This run uses the IHP SG13G2 PDK with a modified .lib file. The gates' delay, capacitance and power values were changed, so the results differ from those of the original IHP SG13G2. The other PDK files (.lef, .gds, wire RC) are unchanged.

**src/rtl/bp_pkg.sv**
```systemverilog
// Shared constants for the branch predictor: counter encodings, PC step
// and the 2-bit saturating counter update.
package bp_pkg;

   localparam logic [1:0] SNT = 2'b00;
   localparam logic [1:0] WNT = 2'b01;
   localparam logic [1:0] WT  = 2'b10;
   localparam logic [1:0] ST  = 2'b11;

   localparam logic [1:0] CTR_RESET = WNT;
   localparam logic [1:0] CTR_ALLOC = WT;

   localparam int unsigned PC_INC = 4;

   function automatic logic [1:0] sat_update(input logic [1:0] ctr, input logic taken);
      logic [1:0] res;
      res = ctr;
      if (taken && ctr != ST) res = ctr + 2'd1;
      else if (!taken && ctr != SNT) res = ctr - 2'd1;
      return res;
   endfunction

endpackage

```
**src/rtl/bp_btb.sv**
```systemverilog
// Direct-mapped BTB storage: two combinational read ports (fetch, EX) and
// one synchronous write port. Reset clears valid bits and parks counters at WNT.
module bp_btb
   import bp_pkg::*;
#(
   parameter int unsigned PCLEN    = 32,
   parameter int unsigned ENTRIES  = 16,
   parameter int unsigned IDX_BITS = $clog2(ENTRIES),
   parameter int unsigned TAG_BITS = PCLEN - IDX_BITS - 2
) (
   input  logic                clk,
   input  logic                rst,
   input  logic [IDX_BITS-1:0] rd_idx_a_i,
   output logic                rd_valid_a_o,
   output logic [TAG_BITS-1:0] rd_tag_a_o,
   output logic [PCLEN-1:0]    rd_target_a_o,
   output logic [1:0]          rd_ctr_a_o,
   input  logic [IDX_BITS-1:0] rd_idx_b_i,
   output logic                rd_valid_b_o,
   output logic [TAG_BITS-1:0] rd_tag_b_o,
   output logic [PCLEN-1:0]    rd_target_b_o,
   output logic [1:0]          rd_ctr_b_o,
   input  logic                wr_en_i,
   input  logic [IDX_BITS-1:0] wr_idx_i,
   input  logic [TAG_BITS-1:0] wr_tag_i,
   input  logic [PCLEN-1:0]    wr_target_i,
   input  logic [1:0]          wr_ctr_i
);

   logic                valid_q  [ENTRIES];
   logic [1:0]          ctr_q    [ENTRIES];
   logic [TAG_BITS-1:0] tag_q    [ENTRIES];
   logic [PCLEN-1:0]    target_q [ENTRIES];

   assign rd_valid_a_o  = valid_q[rd_idx_a_i];
   assign rd_tag_a_o    = tag_q[rd_idx_a_i];
   assign rd_target_a_o = target_q[rd_idx_a_i];
   assign rd_ctr_a_o    = ctr_q[rd_idx_a_i];

   assign rd_valid_b_o  = valid_q[rd_idx_b_i];
   assign rd_tag_b_o    = tag_q[rd_idx_b_i];
   assign rd_target_b_o = target_q[rd_idx_b_i];
   assign rd_ctr_b_o    = ctr_q[rd_idx_b_i];

   // Reset takes priority over a write issued in the same cycle.
   always_ff @(posedge clk) begin
      if (rst) begin
         for (int i = 0; i < ENTRIES; i++) begin
            valid_q[i] <= 1'b0;
            ctr_q[i]   <= CTR_RESET;
         end
      end else if (wr_en_i) begin
         valid_q[wr_idx_i] <= 1'b1;
         ctr_q[wr_idx_i]   <= wr_ctr_i;
      end
   end

   always_ff @(posedge clk) begin
      if (!rst && wr_en_i) begin
         tag_q[wr_idx_i]    <= wr_tag_i;
         target_q[wr_idx_i] <= wr_target_i;
      end
   end

endmodule

```
**src/rtl/branch_pred_unit.sv**
```systemverilog
// Fetch-side branch predictor: BTB lookup drives the next fetch PC, EX-stage
// resolution raises redirects and trains the table. Optional BPU_STATS_EN adds counters.
module branch_pred_unit
   import bp_pkg::*;
#(
   parameter int unsigned PCLEN       = 32,
   parameter int unsigned BTB_ENTRIES = 16
) (
   input  logic             clk,
   input  logic             rst,
   input  logic [PCLEN-1:0] F_pc_va,
   output logic [PCLEN-1:0] F_BP_target_pc,
   output logic             F_BP_taken,
   input  logic             EX_valid,
   input  logic             EX_is_branch,
   input  logic [PCLEN-1:0] EX_pc,
   input  logic             EX_pred_taken,
   input  logic [PCLEN-1:0] EX_pred_target,
   input  logic             EX_br_taken,
   input  logic [PCLEN-1:0] EX_br_target,
   output logic             EX_taken,
   output logic [PCLEN-1:0] EX_alt_pc
`ifdef BPU_STATS_EN
   ,
   output logic [31:0]      stat_branches,
   output logic [31:0]      stat_mispred
`endif
);

   localparam int unsigned IDX_BITS = $clog2(BTB_ENTRIES);
   localparam int unsigned TAG_BITS = PCLEN - IDX_BITS - 2;

   logic [IDX_BITS-1:0] f_idx, ex_idx;
   logic [TAG_BITS-1:0] f_tag, ex_tag;
   logic                f_valid, ex_valid_e;
   logic [TAG_BITS-1:0] f_etag, ex_etag;
   logic [PCLEN-1:0]    f_target, ex_target;
   logic [1:0]          f_ctr, ex_ctr;
   logic                f_hit, ex_hit;
   logic                wr_en;
   logic [PCLEN-1:0]    wr_target;
   logic [1:0]          wr_ctr;
   logic [PCLEN-1:0]    ex_seq_pc;

   assign f_idx  = F_pc_va[IDX_BITS+1:2];
   assign f_tag  = F_pc_va[PCLEN-1:IDX_BITS+2];
   assign ex_idx = EX_pc[IDX_BITS+1:2];
   assign ex_tag = EX_pc[PCLEN-1:IDX_BITS+2];

   bp_btb #(
      .PCLEN   (PCLEN),
      .ENTRIES (BTB_ENTRIES)
   ) u_btb (
      .clk           (clk),
      .rst           (rst),
      .rd_idx_a_i    (f_idx),
      .rd_valid_a_o  (f_valid),
      .rd_tag_a_o    (f_etag),
      .rd_target_a_o (f_target),
      .rd_ctr_a_o    (f_ctr),
      .rd_idx_b_i    (ex_idx),
      .rd_valid_b_o  (ex_valid_e),
      .rd_tag_b_o    (ex_etag),
      .rd_target_b_o (ex_target),
      .rd_ctr_b_o    (ex_ctr),
      .wr_en_i       (wr_en),
      .wr_idx_i      (ex_idx),
      .wr_tag_i      (ex_tag),
      .wr_target_i   (wr_target),
      .wr_ctr_i      (wr_ctr)
   );

   assign f_hit  = f_valid && (f_etag == f_tag);
   assign ex_hit = ex_valid_e && (ex_etag == ex_tag);

   always_comb begin
      F_BP_taken     = f_hit && (f_ctr >= WT);
      F_BP_target_pc = F_BP_taken ? f_target : F_pc_va + PCLEN'(PC_INC);
   end

   assign ex_seq_pc = EX_pc + PCLEN'(PC_INC);

   // A non-branch predicted taken is a BTB alias and must fall through.
   always_comb begin
      EX_taken  = 1'b0;
      EX_alt_pc = ex_seq_pc;
      if (EX_valid) begin
         if (EX_is_branch) begin
            if ((EX_br_taken != EX_pred_taken) ||
                (EX_br_taken && (EX_br_target != EX_pred_target))) begin
               EX_taken  = 1'b1;
               EX_alt_pc = EX_br_taken ? EX_br_target : ex_seq_pc;
            end
         end else if (EX_pred_taken) begin
            EX_taken = 1'b1;
         end
      end
   end

   always_comb begin
      wr_en     = 1'b0;
      wr_target = ex_target;
      wr_ctr    = ex_ctr;
      if (EX_valid && EX_is_branch) begin
         if (ex_hit) begin
            wr_en  = 1'b1;
            wr_ctr = sat_update(ex_ctr, EX_br_taken);
            if (EX_br_taken) wr_target = EX_br_target;
         end else if (EX_br_taken) begin
            wr_en     = 1'b1;
            wr_target = EX_br_target;
            wr_ctr    = CTR_ALLOC;
         end
      end else if (EX_valid && EX_pred_taken && ex_hit) begin
         wr_en  = 1'b1;
         wr_ctr = sat_update(ex_ctr, 1'b0);
      end
   end

`ifdef BPU_STATS_EN
   logic [31:0] stat_branches_q, stat_mispred_q;

   always_ff @(posedge clk) begin
      if (rst) begin
         stat_branches_q <= '0;
         stat_mispred_q  <= '0;
      end else begin
         if (EX_valid && EX_is_branch) stat_branches_q <= stat_branches_q + 32'd1;
         if (EX_taken) stat_mispred_q <= stat_mispred_q + 32'd1;
      end
   end

   assign stat_branches = stat_branches_q;
   assign stat_mispred  = stat_mispred_q;
`endif

endmodule

```
**config.mk**
```make
export PLATFORM = ihp-sg13g2
export DESIGN_NAME = branch_pred_unit
export DESIGN_NICKNAME = d
export VERILOG_FILES = /design/src/rtl/bp_pkg.sv /design/src/rtl/bp_btb.sv /design/src/rtl/branch_pred_unit.sv
export SDC_FILE = /design/constraint.sdc
export NUM_CORES = 1
export LEC_CHECK = 0
export ABC_AREA = 1
export BUFFER_PORTS_ARGS = -buffer_cell sg13g2_buf_2
export CAP_MARGIN = 30
export CORE_MARGIN = 20
export CORE_UTILIZATION = 56
export CTS_BUF_LIST = sg13g2_buf_8
export CTS_CLUSTER_SIZE = 8
export DETAILED_ROUTE_END_ITERATION = 7
export LIB_FILES = /design/modified/sg13g2_stdcell_typ_1p20V_25C.lib
export PLACE_DENSITY_LB_ADDON = 0.08
export SYNTH_ARGS = -nofsm -noshare
export SYNTH_HDL_FRONTEND = slang
export SYNTH_SLANG_ARGS = --single-unit
```
**constraint.sdc**
```tcl
create_clock -name clk -period 4.3 [get_ports clk]
set_input_delay 0.645 -clock clk [delete_from_list [all_inputs] [get_ports clk]]
set_output_delay 0.645 -clock clk [all_outputs]
set_load 0.02 [all_outputs]
```
**ihp-sg13g2_excerpts/config.mk**
```make
# Some lines of ihp-sg13g2/config.mk
# A value set with ?= is a default, which the design's own settings replace.
export DONT_USE_CELLS += \
sg13g2_lgcp_1 \
sg13g2_sighold \
sg13g2_slgcp_1 \
sg13g2_dfrbp_2
export CORE_MARGIN ?= 17.5
export PLACE_DENSITY ?= 0.65
export MIN_ROUTING_LAYER    ?= Metal2
export MAX_ROUTING_LAYER    ?= Metal5
```
**ihp-sg13g2_excerpts/tech.lef**
```lef
# Some lines of ihp-sg13g2/lef/sg13g2_tech.lef
LAYER Metal1
  TYPE ROUTING ;
  DIRECTION HORIZONTAL ;
  PITCH 0.42 ;
  WIDTH 0.16 ;
END Metal1
LAYER Metal2
  TYPE ROUTING ;
  DIRECTION VERTICAL ;
  PITCH 0.48 ;
  WIDTH 0.20 ;
END Metal2
LAYER Metal3
  TYPE ROUTING ;
  DIRECTION HORIZONTAL ;
  PITCH 0.42 ;
  WIDTH 0.20 ;
END Metal3
LAYER Metal4
  TYPE ROUTING ;
  DIRECTION VERTICAL ;
  PITCH 0.48 ;
  WIDTH 0.20 ;
END Metal4
LAYER Metal5
  TYPE ROUTING ;
  DIRECTION HORIZONTAL ;
  PITCH 0.42 ;
  WIDTH 0.20 ;
END Metal5
# Some lines of ihp-sg13g2/lef/sg13g2_stdcell.lef
SITE CoreSite
  CLASS CORE ;
  SIZE 0.48 BY 3.78 ;
END CoreSite
```
**ihp-sg13g2_excerpts/setRC.tcl**
```tcl
# Some lines of ihp-sg13g2/setRC.tcl
# kohm/um and pF/um, for estimates until the routed wires are extracted.
set_layer_rc -layer Metal2 -resistance 2.53519E-03 -capacitance 1.69121E-04
set_layer_rc -layer Metal3 -resistance 1.54329E-03 -capacitance 1.82832E-04
set_layer_rc -layer Metal4 -resistance 6.31424E-04 -capacitance 1.66454E-04
set_layer_rc -layer Metal5 -resistance 6.84051E-04 -capacitance 8.57431E-05
set_wire_rc -signal -resistance 2.07259E-03 -capacitance 1.73072E-04
set_wire_rc -clock -resistance 2.48603E-03 -capacitance 1.44812E-04
```
**ihp-sg13g2_excerpts/modified/cells.lib**
```liberty
/* modified .lib: these are not the original PDK's values */
/* Excerpt of the modified library that the flow read. It holds, for a selection of cell families,
   the type with the most total area after synthesis (run 1). It also covers part of the worst setup
   path after layout (run 1). Delay tables are given for some arcs of that path, cut to the rows and
   columns near its slews and loads. Where several tables fit an arc's edges, the slowest sets its
   delay; tables that set no delay on this path are left out. The other tables are samples, cut to
   their first index points. Other cells, attributes and tables are omitted. */
/* /design/modified/sg13g2_stdcell_typ_1p20V_25C.lib (modified) */
library (sg13g2_stdcell_typ_1p20V_25C) {
  delay_model : table_lookup;
  capacitive_load_unit (1,pf);
  leakage_power_unit : "1pW";
  time_unit : "1ns";
  voltage_unit : "1V";
  nom_voltage : 1.2;
  power_lut_template (POWER_7x7ds1) {
    variable_1 : input_transition_time;
    variable_2 : total_output_net_capacitance;
  }
  lu_table_template (TIMING_DELAY_7x7ds1) {
    variable_1 : input_net_transition;
    variable_2 : total_output_net_capacitance;
  }
  power_lut_template (passive_POWER_7x1ds1) {
    variable_1 : input_transition_time;
  }
  cell (sg13g2_a221oi_1) {
    area : 14.5152;
    cell_leakage_power : 91.5565;
    pin (Y) {
      direction : "output";
      function : "!((A1*A2)+(B1*B2)+C1)";
      timing () {
        related_pin : "A1";
        timing_sense : negative_unate;
        timing_type : combinational;
        cell_rise (TIMING_DELAY_7x7ds1) {
          index_1 ("0.0186, 0.0966, 0.174");
          index_2 ("0.001, 0.0234, 0.039");
          values ( \
            "0.137759, 0.396482, 0.573948", \
            "0.174327, 0.435762, 0.61367", \
            "0.199706, 0.465371, 0.643657" \
          );
        }
      }
    }
    pin (A1) {
      direction : "input";
      capacitance : 0.00382685;
    }
    pin (A2) {
      direction : "input";
      capacitance : 0.00387319;
    }
    pin (B1) {
      direction : "input";
      capacitance : 0.00377264;
    }
    pin (B2) {
      direction : "input";
      capacitance : 0.00389656;
    }
    pin (C1) {
      direction : "input";
      capacitance : 0.00368411;
    }
  }
  cell (sg13g2_and2_1) {
    area : 9.072;
    cell_leakage_power : 67.4289;
    pin (X) {
      direction : "output";
      function : "(A*B)";
      timing () {
        related_pin : "A";
        timing_sense : positive_unate;
        timing_type : combinational;
        cell_rise (TIMING_DELAY_7x7ds1) {
          index_1 ("0.0186, 0.0966, 0.174");
          index_2 ("0.001, 0.0234");
          values ( \
            "0.0848608, 0.172905", \
            "0.126064, 0.215354", \
            "0.153102, 0.24345" \
          );
        }
      }
    }
    pin (A) {
      direction : "input";
      capacitance : 0.00266969;
    }
    pin (B) {
      direction : "input";
      capacitance : 0.00266293;
    }
  }
  cell (sg13g2_buf_1) {
    area : 7.2576;
    cell_leakage_power : 108.111;
    pin (X) {
      direction : "output";
      function : "A";
      timing () {
        related_pin : "A";
        timing_sense : positive_unate;
        timing_type : combinational;
        cell_fall (TIMING_DELAY_7x7ds1) {
          index_1 ("0.0966, 0.174, 0.3294, 0.6408");
          index_2 ("0.001, 0.0234");
          values ( \
            "0.104287, 0.173406", \
            "0.128614, 0.199426", \
            "0.161924, 0.237399", \
            "0.205777, 0.289472" \
          );
        }
      }
    }
    pin (A) {
      direction : "input";
      capacitance : 0.00307821;
    }
  }
  cell (sg13g2_buf_8) {
    area : 23.5872;
    pin (X) {
      direction : "output";
      function : "A";
      timing () {
        related_pin : "A";
        timing_sense : positive_unate;
        timing_type : combinational;
        cell_fall (TIMING_DELAY_7x7ds1) {
          index_1 ("0.0186, 0.0966, 0.174");
          index_2 ("0.001, 0.1872");
          values ( \
            "0.0769098, 0.156872", \
            "0.122242, 0.20368", \
            "0.152423, 0.236502" \
          );
        }
      }
    }
    pin (A) {
      direction : "input";
      capacitance : 0.0116495;
    }
  }
  cell (sg13g2_dfrbpq_1) {
    area : 48.9888;
    cell_leakage_power : 352.256;
    pin (Q) {
      direction : "output";
      function : "IQ";
      timing () {
        related_pin : "CLK";
        timing_sense : non_unate;
        timing_type : rising_edge;
        cell_rise (TIMING_DELAY_7x7ds1) {
          index_1 ("0.0186, 0.0966, 0.174");
          index_2 ("0.001, 0.0234, 0.039");
          values ( \
            "0.168817, 0.23928, 0.286062", \
            "0.209394, 0.280478, 0.327385", \
            "0.237116, 0.30807, 0.354965" \
          );
        }
      }
    }
    pin (CLK) {
      direction : "input";
      capacitance : 0.00265889;
      internal_power () {
        rise_power (passive_POWER_7x1ds1) {
          index_1 ("0.0186, 0.0966");
          values ( \
            "0.0130352, 0.0125794" \
          );
        }
      }
    }
    pin (D) {
      direction : "input";
      capacitance : 0.00136284;
    }
    pin (RESET_B) {
      direction : "input";
      capacitance : 0.00488319;
    }
    ff (IQ,IQN) {
      clear : "RESET_B'";
      clocked_on : "CLK";
      next_state : "D";
    }
  }
  cell (sg13g2_inv_1) {
    area : 5.4432;
    cell_leakage_power : 63.6332;
    pin (Y) {
      direction : "output";
      function : "!(A)";
      timing () {
        related_pin : "A";
        timing_sense : negative_unate;
        timing_type : combinational;
        cell_rise (TIMING_DELAY_7x7ds1) {
          index_1 ("0.0186, 0.0966");
          index_2 ("0.001, 0.0234, 0.039");
          values ( \
            "0.0388673, 0.160455, 0.242179", \
            "0.0752851, 0.240746, 0.325726" \
          );
        }
      }
    }
    pin (A) {
      direction : "input";
      capacitance : 0.00263805;
    }
  }
  cell (sg13g2_mux2_1) {
    area : 18.144;
    cell_leakage_power : 179.827;
    pin (X) {
      direction : "output";
      function : "(!S*A0)+(S*A1)";
      timing () {
        related_pin : "A0";
        timing_sense : positive_unate;
        timing_type : combinational;
        cell_rise (TIMING_DELAY_7x7ds1) {
          index_1 ("0.0186, 0.0966, 0.174");
          index_2 ("0.001, 0.0234");
          values ( \
            "0.0909821, 0.172309", \
            "0.13188, 0.213591", \
            "0.159711, 0.24245" \
          );
        }
      }
    }
    pin (A0) {
      direction : "input";
      capacitance : 0.0025303;
    }
    pin (A1) {
      direction : "input";
      capacitance : 0.002625;
    }
    pin (S) {
      direction : "input";
      capacitance : 0.00459578;
    }
  }
  cell (sg13g2_nand2_1) {
    area : 7.2576;
    cell_leakage_power : 59.3093;
    pin (Y) {
      direction : "output";
      function : "!(A*B)";
      internal_power () {
        related_pin : "B";
        rise_power (POWER_7x7ds1) {
          index_1 ("0.0186, 0.0966, 0.174");
          index_2 ("0.001, 0.0234, 0.039");
          values ( \
            "0.00174552, 0.00187754, 0.00185545", \
            "0.00160901, 0.00175573, 0.00176038", \
            "0.00171311, 0.00170054, 0.00173375" \
          );
        }
      }
    }
    pin (A) {
      direction : "input";
      capacitance : 0.00288593;
    }
    pin (B) {
      direction : "input";
      capacitance : 0.00297812;
    }
  }
  cell (sg13g2_nand4_1) {
    area : 10.8864;
    pin (Y) {
      direction : "output";
      function : "!(A*B*C*D)";
      timing () {
        related_pin : "A";
        timing_sense : negative_unate;
        timing_type : combinational;
        cell_fall (TIMING_DELAY_7x7ds1) {
          index_1 ("0.0186, 0.0966, 0.174");
          index_2 ("0.001, 0.0234");
          values ( \
            "0.0777134, 0.321246", \
            "0.113266, 0.366521", \
            "0.138316, 0.411733" \
          );
        }
      }
    }
    pin (A) {
      direction : "input";
      capacitance : 0.00287103;
    }
    pin (B) {
      direction : "input";
      capacitance : 0.00301034;
    }
    pin (C) {
      direction : "input";
      capacitance : 0.00302907;
    }
    pin (D) {
      direction : "input";
      capacitance : 0.00299934;
    }
  }
  cell (sg13g2_nor2_1) {
    area : 7.2576;
    cell_leakage_power : 57.2172;
    pin (Y) {
      direction : "output";
      function : "!(A+B)";
    }
    pin (A) {
      direction : "input";
      capacitance : 0.00380085;
    }
    pin (B) {
      direction : "input";
      capacitance : 0.00364882;
    }
  }
  cell (sg13g2_nor3_2) {
    area : 16.3296;
    pin (Y) {
      direction : "output";
      function : "!(A+B+C)";
      timing () {
        related_pin : "C";
        timing_sense : negative_unate;
        timing_type : combinational;
        cell_rise (TIMING_DELAY_7x7ds1) {
          index_1 ("0.0186, 0.0966, 0.174");
          index_2 ("0.001, 0.0468");
          values ( \
            "0.0685209, 0.375218", \
            "0.102901, 0.418602", \
            "0.124011, 0.463903" \
          );
        }
      }
    }
    pin (A) {
      direction : "input";
      capacitance : 0.00719961;
    }
    pin (B) {
      direction : "input";
      capacitance : 0.00718975;
    }
    pin (C) {
      direction : "input";
      capacitance : 0.00696481;
    }
  }
  cell (sg13g2_o21ai_1) {
    area : 9.072;
    cell_leakage_power : 100.046;
    pin (Y) {
      direction : "output";
      function : "!((A1+A2)*B1)";
      timing () {
        related_pin : "B1";
        timing_sense : negative_unate;
        timing_type : combinational;
        when : "(!A1 * A2)";
        cell_rise (TIMING_DELAY_7x7ds1) {
          index_1 ("0.0186, 0.0966");
          index_2 ("0.001, 0.0234, 0.039");
          values ( \
            "0.0369579, 0.146447, 0.220173", \
            "0.0704887, 0.207631, 0.28296" \
          );
        }
      }
      internal_power () {
        related_pin : "B1";
        rise_power (POWER_7x7ds1) {
          index_1 ("0.0186, 0.0966, 0.174");
          index_2 ("0.001, 0.0234");
          values ( \
            "0.00150174, 0.00195714", \
            "0.00136574, 0.00174785", \
            "0.00149723, 0.00161957" \
          );
        }
      }
    }
    pin (A1) {
      direction : "input";
      capacitance : 0.00394471;
    }
    pin (A2) {
      direction : "input";
      capacitance : 0.0039085;
    }
    pin (B1) {
      direction : "input";
      capacitance : 0.00375527;
    }
  }
  cell (sg13g2_or2_1) {
    area : 9.072;
    cell_leakage_power : 54.0006;
    pin (X) {
      direction : "output";
      function : "(A+B)";
      timing () {
        related_pin : "A";
        timing_sense : positive_unate;
        timing_type : combinational;
        cell_rise (TIMING_DELAY_7x7ds1) {
          index_1 ("0.174, 0.3294");
          index_2 ("0.001, 0.0234, 0.039");
          values ( \
            "0.160971, 0.253264, 0.312783", \
            "0.208498, 0.303388, 0.362766" \
          );
        }
      }
    }
    pin (A) {
      direction : "input";
      capacitance : 0.00234531;
    }
    pin (B) {
      direction : "input";
      capacitance : 0.00218226;
    }
  }
  cell (sg13g2_tiehi) {
    area : 7.2576;
    cell_leakage_power : 42.9689;
    pin (L_HI) {
      direction : "output";
      function : "1";
    }
  }
  cell (sg13g2_xnor2_1) {
    area : 14.5152;
    cell_leakage_power : 124.651;
    pin (Y) {
      direction : "output";
      function : "!(A^B)";
      timing () {
        related_pin : "A";
        timing_sense : non_unate;
        timing_type : combinational;
        cell_rise (TIMING_DELAY_7x7ds1) {
          index_1 ("0.0186, 0.0966");
          index_2 ("0.001, 0.0234");
          values ( \
            "0.0772425, 0.264709", \
            "0.116352, 0.310388" \
          );
        }
      }
    }
    pin (A) {
      direction : "input";
      capacitance : 0.00505961;
    }
    pin (B) {
      direction : "input";
      capacitance : 0.00457948;
    }
  }
}
```
(results with the modified .lib)
-- Cells and area after synthesis (run 1), for the excerpt's cell types
- instances and area (cell ; count ; total area (um^2)):
    dfrbpq_1 ; 976 ; 47813.1
    nand2_1 ; 1561 ; 11329.1
    o21ai_1 ; 1223 ; 11095.1
    a221oi_1 ; 192 ; 2786.9
    buf_1 ; 339 ; 2460.3
    nor2_1 ; 252 ; 1828.9
    inv_1 ; 320 ; 1741.8
    nand4_1 ; 148 ; 1611.2
    xnor2_1 ; 34 ; 493.5
    buf_8 ; 16 ; 377.4
    mux2_1 ; 19 ; 344.7
    and2_1 ; 21 ; 190.5
    nor3_2 ; 2 ; 32.7
    or2_1 ; 3 ; 27.2
    tiehi ; 1 ; 7.3
    types not in the excerpt (20) ; 923 ; 9528.1
    total ; 6030 ; 91667.8

-- Worst setup path after layout (run 1), arc by arc
Extracted parasitics: loads include the wires, and delays are computed at the effective capacitance, not at the whole load.
- path type: input port to output port
- input arrival: 0.6450 ns
- arcs (cell ; pins ; edges ; input wire delay (ns) ; slew at the input (ns) ; fanout ; load capacitance (pF) ; cell delay (ns)):
    buf_16 ; A -> X ; rise -> rise ; 0.0003 ; 0.0006 ; 2 ; 0.0138 ; 0.0608
    nand2_2 ; B -> Y ; rise -> fall ; 0.0002 ; 0.0203 ; 2 ; 0.0347 ; 0.1454
    buf_8 ; A -> X ; fall -> fall ; 0.0016 ; 0.1510 ; 1 ; 0.0079 ; 0.1465
    nor2_2 ; B -> Y ; fall -> rise ; 0.0001 ; 0.0294 ; 2 ; 0.0085 ; 0.0851
    nand4_1 ; A -> Y ; rise -> fall ; 0.0001 ; 0.0990 ; 1 ; 0.0097 ; 0.2121
    buf_4 ; A -> X ; fall -> fall ; 0.0002 ; 0.1954 ; 2 ; 0.0158 ; 0.1710
    nor2b_2 ; A -> Y ; fall -> rise ; 0.0002 ; 0.0411 ; 2 ; 0.0126 ; 0.1067
    nand4_1 ; A -> Y ; rise -> fall ; 0.0002 ; 0.1037 ; 2 ; 0.0090 ; 0.2070
    buf_1 ; A -> X ; fall -> fall ; 0.0001 ; 0.1881 ; 1 ; 0.0081 ; 0.1541
    nor2b_2 ; A -> Y ; fall -> rise ; 0.0001 ; 0.0474 ; 2 ; 0.0085 ; 0.0911
    nand4_1 ; A -> Y ; rise -> fall ; 0.0001 ; 0.0826 ; 1 ; 0.0073 ; 0.1778
    buf_4 ; A -> X ; fall -> fall ; 0.0001 ; 0.1642 ; 2 ; 0.0164 ; 0.1616
    nor2b_2 ; A -> Y ; fall -> rise ; 0.0003 ; 0.0397 ; 2 ; 0.0108 ; 0.0980
    nand4_1 ; A -> Y ; rise -> fall ; 0.0002 ; 0.0934 ; 1 ; 0.0230 ; 0.3594
    buf_4 ; A -> X ; fall -> fall ; 0.0006 ; 0.3757 ; 2 ; 0.0164 ; 0.2181
    nor2b_2 ; A -> Y ; fall -> rise ; 0.0002 ; 0.0518 ; 2 ; 0.0101 ; 0.1003
    nand4_1 ; A -> Y ; rise -> fall ; 0.0001 ; 0.0925 ; 1 ; 0.0047 ; 0.1528
    buf_2 ; A -> X ; fall -> fall ; 0.0000 ; 0.1696 ; 2 ; 0.0133 ; 0.1672
    nor3_2 ; C -> Y ; fall -> rise ; 0.0002 ; 0.0456 ; 4 ; 0.0154 ; 0.1778
    or2_1 ; A -> X ; rise -> rise ; 0.0001 ; 0.2338 ; 1 ; 0.0049 ; 0.1953
    nand3_1 ; A -> Y ; rise -> fall ; 0.0000 ; 0.0513 ; 1 ; 0.0344 ; 0.3548
    buf_4 ; A -> X ; fall -> fall ; 0.0015 ; 0.4035 ; 1 ; 0.0064 ; 0.2136
    o21ai_1 ; B1 -> Y ; fall -> rise ; 0.0001 ; 0.0463 ; 1 ; 0.0110 ; 0.1022
    buf_2 ; A -> X ; rise -> rise ; 0.0002 ; 0.2139 ; 1 ; 0.0270 ; 0.2054
- arrival: 4.7162 ns
- data required time: 3.6550 ns
- setup slack: -1.0612 ns

(results with the modified .lib)
==> flow_summary.json, run 1 <==
{
  "status": "finished, violations left",
  "violations": "fanout limit, setup timing",
  "grt_max_degree": 17,
  "antenna_cells": 0,
  "seq_power_share_pct": 69.9,
  "critPathKind": "in2out",
  "ir_worst_vdd_v": 0.0115,
  "finalCritPeriodShare_pct": 125,
  "path_cells": "buf_16 > nand2_2 > buf_8 > nor2_2 > nand4_1 > buf_4 > nor2b_2 > nand4_1 > buf_1 > nor2b_2 > nand4_1 > buf_4 > nor2b_2 > nand4_1 > buf_4 > nor2b_2 > nand4_1 > buf_2 > nor3_2 > or2_1 > nand3_1 > buf_4 > o21ai_1 > buf_2",
  "drv_fanout": 1,
  "via_per_inst": 6.36,
  "synth-compound-area-share_pct": 18.1,
  "synth_seq_cells": 976,
  "ios": 200,
  "maxCapViolCount": 0,
  "ys_top_cells_by_area": "dfrbpq_1, nand2_1, o21ai_1",
  "yosysTopAreaCellShare_pct": 52.2,
  "routabilityCongestion": 0.585,
  "area_growth_pct": 24.3,
  "wl_per_cell_um": 33.5,
  "grt_usage_pct": 17.2,
  "final_cells": 8092,
  "dr.first_iter.drc_count": 4623,
  "finalClockSkew_ns": 0.0253,
  "hpwl_mm": 212,
  "clk_pin_slew_ns": 0.04,
  "period_needed_ns": 5.36,
  "yosysWarnings": 1,
  "cts_tree": "done",
  "antenna_found_initial": 1,
  "rsz0062_at_grt": "true",
  "grt_pass1_wl_mm": 386,
  "crit_family": "simple AND/OR/NAND/NOR gates",
  "ant_nets": 0,
  "seq_area_um2": 47800,
  "core_um2": 162000,
  "path_max_fanout": 4,
  "syn_inst": 6030,
  "cpMostUsedCell": "nand4_1",
  "grt_overflow": 0,
  "synth_comb_area_leader": "simple AND/OR/NAND/NOR gates",
  "yosysMostFrequentCell": "nand2_1",
  "ctsHoldBuffers": 0,
  "comb_power_share_pct": 8.4,
  "cp-startpoint": "EX_pc[4]",
  "reg2reg_slack_ns": 0.18,
  "crit_slowest_cell": "nand4_1",
  "crit_buf_inv": 9,
  "hp-class": "reg2reg",
  "min-delay-start": "u_btb.target_q[13][28]$_DFFE_PP_",
  "netlist_area_um2": 91700,
  "n_fill_cell": 7930,
  "drive_above_1_share_pct": 12.3,
  "holdPathEnd": "u_btb.target_q[13][28]$_DFFE_PP_",
  "synth.cells.most_frequent": "nand2_1, o21ai_1, dfrbpq_1, buf_1, inv_1",
  "dr_wl_metal3_mm": 120,
  "synth-simple-area-share_pct": 21.1,
  "drc": 0,
  "holdPathStages": 2,
  "reg2reg_from": "u_btb.tag_q[14][6]$_DFFE_PP_",
  "yosys-mux-area-fraction_pct": 0.376,
  "p_leak_nw": 2760,
  "synth_flop_cell": "dfrbpq_1",
  "port_buffers": 199,
  "multi_input_area_um2": 37400,
  "first_global_vias": 48600,
  "finish.net_count": 8222,
  "std_cell_rows": 106,
  "fmax_mhz": 187,
  "drt-total-wl_mm": 271,
  "cp.arrival_ns": 4.72,
  "drtPass1Iterations": 7,
  "taps": 0,
  "fin_ws_ns": -1.06,
  "powerDensity_nw_per_um2": 199,
  "worst_setup_path_start_kind": "primary input",
  "synth_top_cell_by_area": "dfrbpq_1",
  "route.metal4.wl_mm": 25.8,
  "die_w_um": 445,
  "critPathCaptureType": "output pin",
  "cp.required_ns": 3.65,
  "initial_core_util_pct": 56.6,
  "vias": 51400,
  "dpl_cell_area_um2": 107000,
  "cts_buffers": 171,
  "max_stage_delay_ns": 0.36,
  "wl_metal2_mm": 123,
  "setup_viol": 522,
  "design_area_um2": 114000,
  "synthXorXnorAreaFrac_pct": 0.713,
  "worst_slew_pin_slew_ns": 0.864,
  "fp.dieH_um": 445,
  "slew-limit-headroom_pct": 65.5,
  "root_buffer": "buf_8",
  "ys_types": 35,
  "cts.sinks": 976,
  "pwr-share-clk_pct": 21.7,
  "drv_slew": 0,
  "cts_buffer_depth": 4,
  "clock_latency_ns": 0.64,
  "ys_seq_area_share_pct": 52.2,
  "sw_frac_of_total_pct": 18.5,
  "r2r_cells": 22,
  "place_inst": 7783,
  "hold_viol": 0,
  "p_switching_w": 0.00420,
  "worstReg2RegEnd": "u_btb.tag_q[13][11]$_DFFE_PP_",
  "die_area_um2": 198000,
  "syn-mean-instance-area_um2": 15.2,
  "p_int_w": 0.0185,
  "htree_levels": 5
}
power groups by stage:
stage	sequential (W)	clock, W	combinational, W
after detailed placement	0.0160	0	0.00176
after floorplan	0.0159	0	0.00105
after CTS	0.0158	0.00488	0.00181
after global placement	0.0160	0	0.00171
final	0.0158	0.00492	0.00190
after global routing	0.0159	0.00521	0.00207
worst max path at each step:
stage / endpoint / cells after the start
floorplan: F_BP_target_pc[25] / 19
global placement: u_btb.tag_q[6][7]$_DFFE_PP_ / 23
detailed placement: u_btb.tag_q[6][18]$_DFFE_PP_ / 23
CTS: EX_alt_pc[30] / 24
global route: EX_alt_pc[30] / 25
finish: EX_alt_pc[29] / 24
layer usage:
layer,global-route usage (%),part of all wire (%),up-vias
Metal5,0.428,0.93,-
Metal4,2.00,9.5,104
Metal3,27.7,44,2962
Metal2,39.9,45,24000
Metal1,-,-,24400
layout make-up:
type | count | share of cell area [%]
clock buffers | 177 | 3.66
inverters | 327 | 1.69
repair buffers | 1453 | 13.6
multi-input cells | 4183 | 32.8
tie cells | 976 | 6.22
flip-flops and latches | 976 | 42.0
layout by cell type, fill, tap and decap left out, types with 34 or more instances in the layout:
master       n
nand2b_1    59
a221oi_1   192
o21ai_1   1223
xnor2_1     34
nand4_1    148
a21oi_1     86
a22oi_1    126
nand3_1    238
inv_1      306
buf_4      161
nand2_1   1522
nor2b_1     71
buf_16      36
nand2_2     43
tiehi      976
buf_8      285
buf_1      779
buf_2      369
dfrbpq_1   976
nor2_1     224
sequential cells by signal (all words and copies together), names as in the netlist:
register        flops
u_btb.valid_q      16
u_btb.tag_q       416
u_btb.ctr_q        32
u_btb.target_q    512
kinds of logic (layout without fill, tap and decap cells):
group | after synthesis | count (layout)
simple gates | 2443 | 2443
buf+inv | 870 | 1957
mux | 19 | 19
other cells | 1 | 976
flops | 976 | 976
compound gates | 1676 | 1676
xor+xnor | 45 | 45
worst reg2reg max path, stage by stage, from the launching register on:
cell and delay, ns:
dfrbpq_1 0.20, inv_1 0.11, o21ai_1 0.14, a221oi_1 0.26
nor2_1 0.20, nor2_1 0.14, nand3_1 0.28, nand2_1 0.23
o21ai_1 0.18, nor3_2 0.34, nand2_1 0.16, nor2b_1 0.15
nand2b_1 0.16, buf_4 0.14, a21oi_2 0.11, buf_8 0.15
buf_1 0.15, nand3_1 0.17, buf_2 0.17, buf_1 0.18
buf_4 0.18, nand2_1 0.08, o21ai_1 0.08
stage by stage:
step	hold slack (ns)	setup TNS [ns]	setup WS (ns)	utilization, %	total power [W]
floorplan	0.319	0	0.0726	-	0.0169
global placement	0.334	-535.12	-1.23	65.9	0.0177
detailed placement	0.339	-567.73	-1.34	65.9	0.0177
CTS	0.352	-54.92	-0.922	69.9	0.0225
global route	0.366	-200.08	-1.30	70.3	0.0231
finish	0.352	-156.91	-1.06	70.3	0.0227
timing repair:
action | in CTS | in global routing
gates resized for setup | 203 | 105
cloned | 0 | 0
endpoints found under the setup margin | 518 | 529
pin swaps | 62 | 81
setup buffers | 130 | 39
Note: power is estimated with default switching activity, not from simulation.
==> inputs of run 2 (changes only) <==
--- a/config.mk
+++ b/config.mk
@@ -9,8 +9,7 @@
 export BUFFER_PORTS_ARGS = -buffer_cell sg13g2_buf_2
 export CAP_MARGIN = 30
 export CORE_MARGIN = 20
-export CORE_UTILIZATION = 56
-export CTS_BUF_LIST = sg13g2_buf_8
+export CORE_UTILIZATION = 55
 export CTS_CLUSTER_SIZE = 8
 export DETAILED_ROUTE_END_ITERATION = 7
 export LIB_FILES = /design/modified/sg13g2_stdcell_typ_1p20V_25C.lib
(results with the modified .lib)
==> flow_summary.json, run 2 (same netlist as run 1, synthesis figures left out) <==
{
  "status": "finished, violations left",
  "violations": "fanout limit, setup timing",
  "cts_buffer_depth": 4,
  "powerDensity_nw_per_um2": 218,
  "finalClockSkew_ns": 0.0143,
  "maxCapViolCount": 0,
  "crit_family": "simple AND/OR/NAND/NOR gates",
  "path_max_fanout": 3,
  "first_global_vias": 48800,
  "ant_nets": 0,
  "p_switching_w": 0.00492,
  "cts.sinks": 976,
  "rsz0062_at_grt": "true",
  "final_util_pct": 71.6,
  "seq_power_share_pct": 61.8,
  "drv_slew": 0,
  "taps": 0,
  "antenna_cells": 0,
  "hpwl_mm": 211,
  "die_area_um2": 201000,
  "final_common_cell": "nand2_1",
  "fin_ws_ns": -1.03,
  "grt_pass1_wl_mm": 388,
  "htree_levels": 5,
  "vias": 52000,
  "hp-class": "reg2reg",
  "seq_area_um2": 47800,
  "clk_pin_slew_ns": 0.03,
  "critPathKind": "in2out",
  "setup_viol": 509,
  "clock_latency_ns": 0.58,
  "worst_setup_path_start_kind": "primary input",
  "std_cell_rows": 107,
  "core_um2": 165000,
  "fin_setup_tns_ns": -257.20,
  "fmax_mhz": 188,
  "cts_tree": "done",
  "hold_viol": 0,
  "initial_core_util_pct": 55.6,
  "finish.net_count": 8236,
  "multi_input_area_um2": 37300,
  "layout_common_cells": "nand2_1, o21ai_1, dfrbpq_1, tiehi, buf_1",
  "cts_buffers": 171,
  "critPathCaptureType": "output pin",
  "period_needed_ns": 5.33,
  "drt-total-wl_mm": 273,
  "max_stage_delay_ns": 0.36,
  "port_buffers": 199,
  "cpMostUsedCell": "nand4_1",
  "p_int_w": 0.0208,
  "ctsHoldBuffers": 0,
  "antenna_found_initial": 0,
  "sw_frac_of_total_pct": 19.1,
  "comb_power_share_pct": 7.4,
  "drc": 0,
  "largestRegisters": "u_btb.target_q (512), u_btb.tag_q (416), u_btb.ctr_q (32)",
  "die_w_um": 448,
  "via_per_inst": 6.41,
  "grt_max_degree": 17,
  "n_fill_cell": 7575,
  "grt_overflow": 0,
  "crit_buf_inv": 9,
  "p_leak_nw": 2880,
  "crit_slowest_cell": "nand3_1",
  "wl_per_cell_um": 33.7,
  "top_register": "u_btb.target_q",
  "drv_fanout": 1,
  "dp_slack_ns": -1.26,
  "pwr-share-clk_pct": 30.8,
  "dr.first_iter.drc_count": 4385,
  "cp.required_ns": 3.65,
  "ios": 200,
  "routabilityCongestion": 0.581,
  "area_growth_pct": 28.8,
  "ir_worst_vdd_v": 0.00758,
  "fp.dieH_um": 448,
  "drtPass1Iterations": 7,
  "slew-limit-headroom_pct": 71.8,
  "root_buffer": "buf_16",
  "drive_above_1_share_pct": 11.7,
  "worst_slew_pin_slew_ns": 0.708,
  "grt_usage_pct": 17.0,
  "finalCritPeriodShare_pct": 124,
  "largest_register_ffs": 512,
  "cp.arrival_ns": 4.69
}
[run 2: cell count changes in the layout (fill, tap and decap cells not counted), sizes merged]
cell / delta
buf: +14
[run 2: timing repair]
| action | CTS | global route |
|---|---|---|
| gates resized for setup | 237 | 68 |
| setup endpoints to repair | 509 | 527 |
| setup buffers | 120 | 83 |
| pin swaps | 74 | 63 |
[run 2: power groups by stage]
stage	clock network, W	logic, W	registers, W
after floorplan	0	0.00105	0.0159
after global placement	0	0.00171	0.0160
after detailed placement	0	0.00175	0.0160
after CTS	0.00786	0.00183	0.0159
after global routing	0.00820	0.00208	0.0159
final	0.00792	0.00191	0.0159
[run 2: routing by layer]
metal / up-vias / wire (um) / global-route usage (%)
Metal3: 3090 / 121000 / 27.4
Metal1: 24400 / - / -
Metal2: 24300 / 122000 / 39.5
Metal4: 154 / 27000 / 1.77
Metal5: - / 2970 / 0.442
[run 2: through the flow]
stage / cells / cell area [um^2] / hold WS [ns] / power (W)
detailed placement: 7799 / 107000 / 0.340 / 0.0177
CTS: 8082 / 118000 / 0.342 / 0.0256
global placement: 7798 / 107000 / 0.335 / 0.0177
finish: 8106 / 118000 / 0.349 / 0.0257
global route: 8106 / 118000 / 0.341 / 0.0262
floorplan: 7005 / 98700 / 0.319 / 0.0169
[run 2: area by class of cell]
class / count / share of cell area (%)
sequential: 976 / 40.5
timing repair buffer: 1467 / 13.5
inverter: 327 / 1.65
multi-input combinational: 4183 / 31.6
tie: 976 / 6.00
clock buffer: 177 / 6.80
[run 2: path summary, 6_finish.rpt]
kind / end / cells after the start / slack [ns] / from
hold / removal: u_btb.target_q[2][13]$_DFFE_PP_ / 2 / 0.35 / u_btb.target_q[2][13]$_DFFE_PP_
hold reg to reg: u_btb.target_q[2][13]$_DFFE_PP_ / 2 / 0.35 / u_btb.target_q[2][13]$_DFFE_PP_
setup reg to reg: u_btb.tag_q[10][0]$_DFFE_PP_ / 20 / 0.29 / u_btb.tag_q[2][5]$_DFFE_PP_
setup / recovery: EX_alt_pc[31] / 25 / -1.03 / EX_pc[3]
[run 2: worst register-to-register path: cells and delay by family, from the launching register on]
kind	cells	stage delay [ns]
flops	1	0.22
compound gates	3	0.44
xor+xnor	1	0.32
buf+inv	5	0.97
simple gates	11	1.89
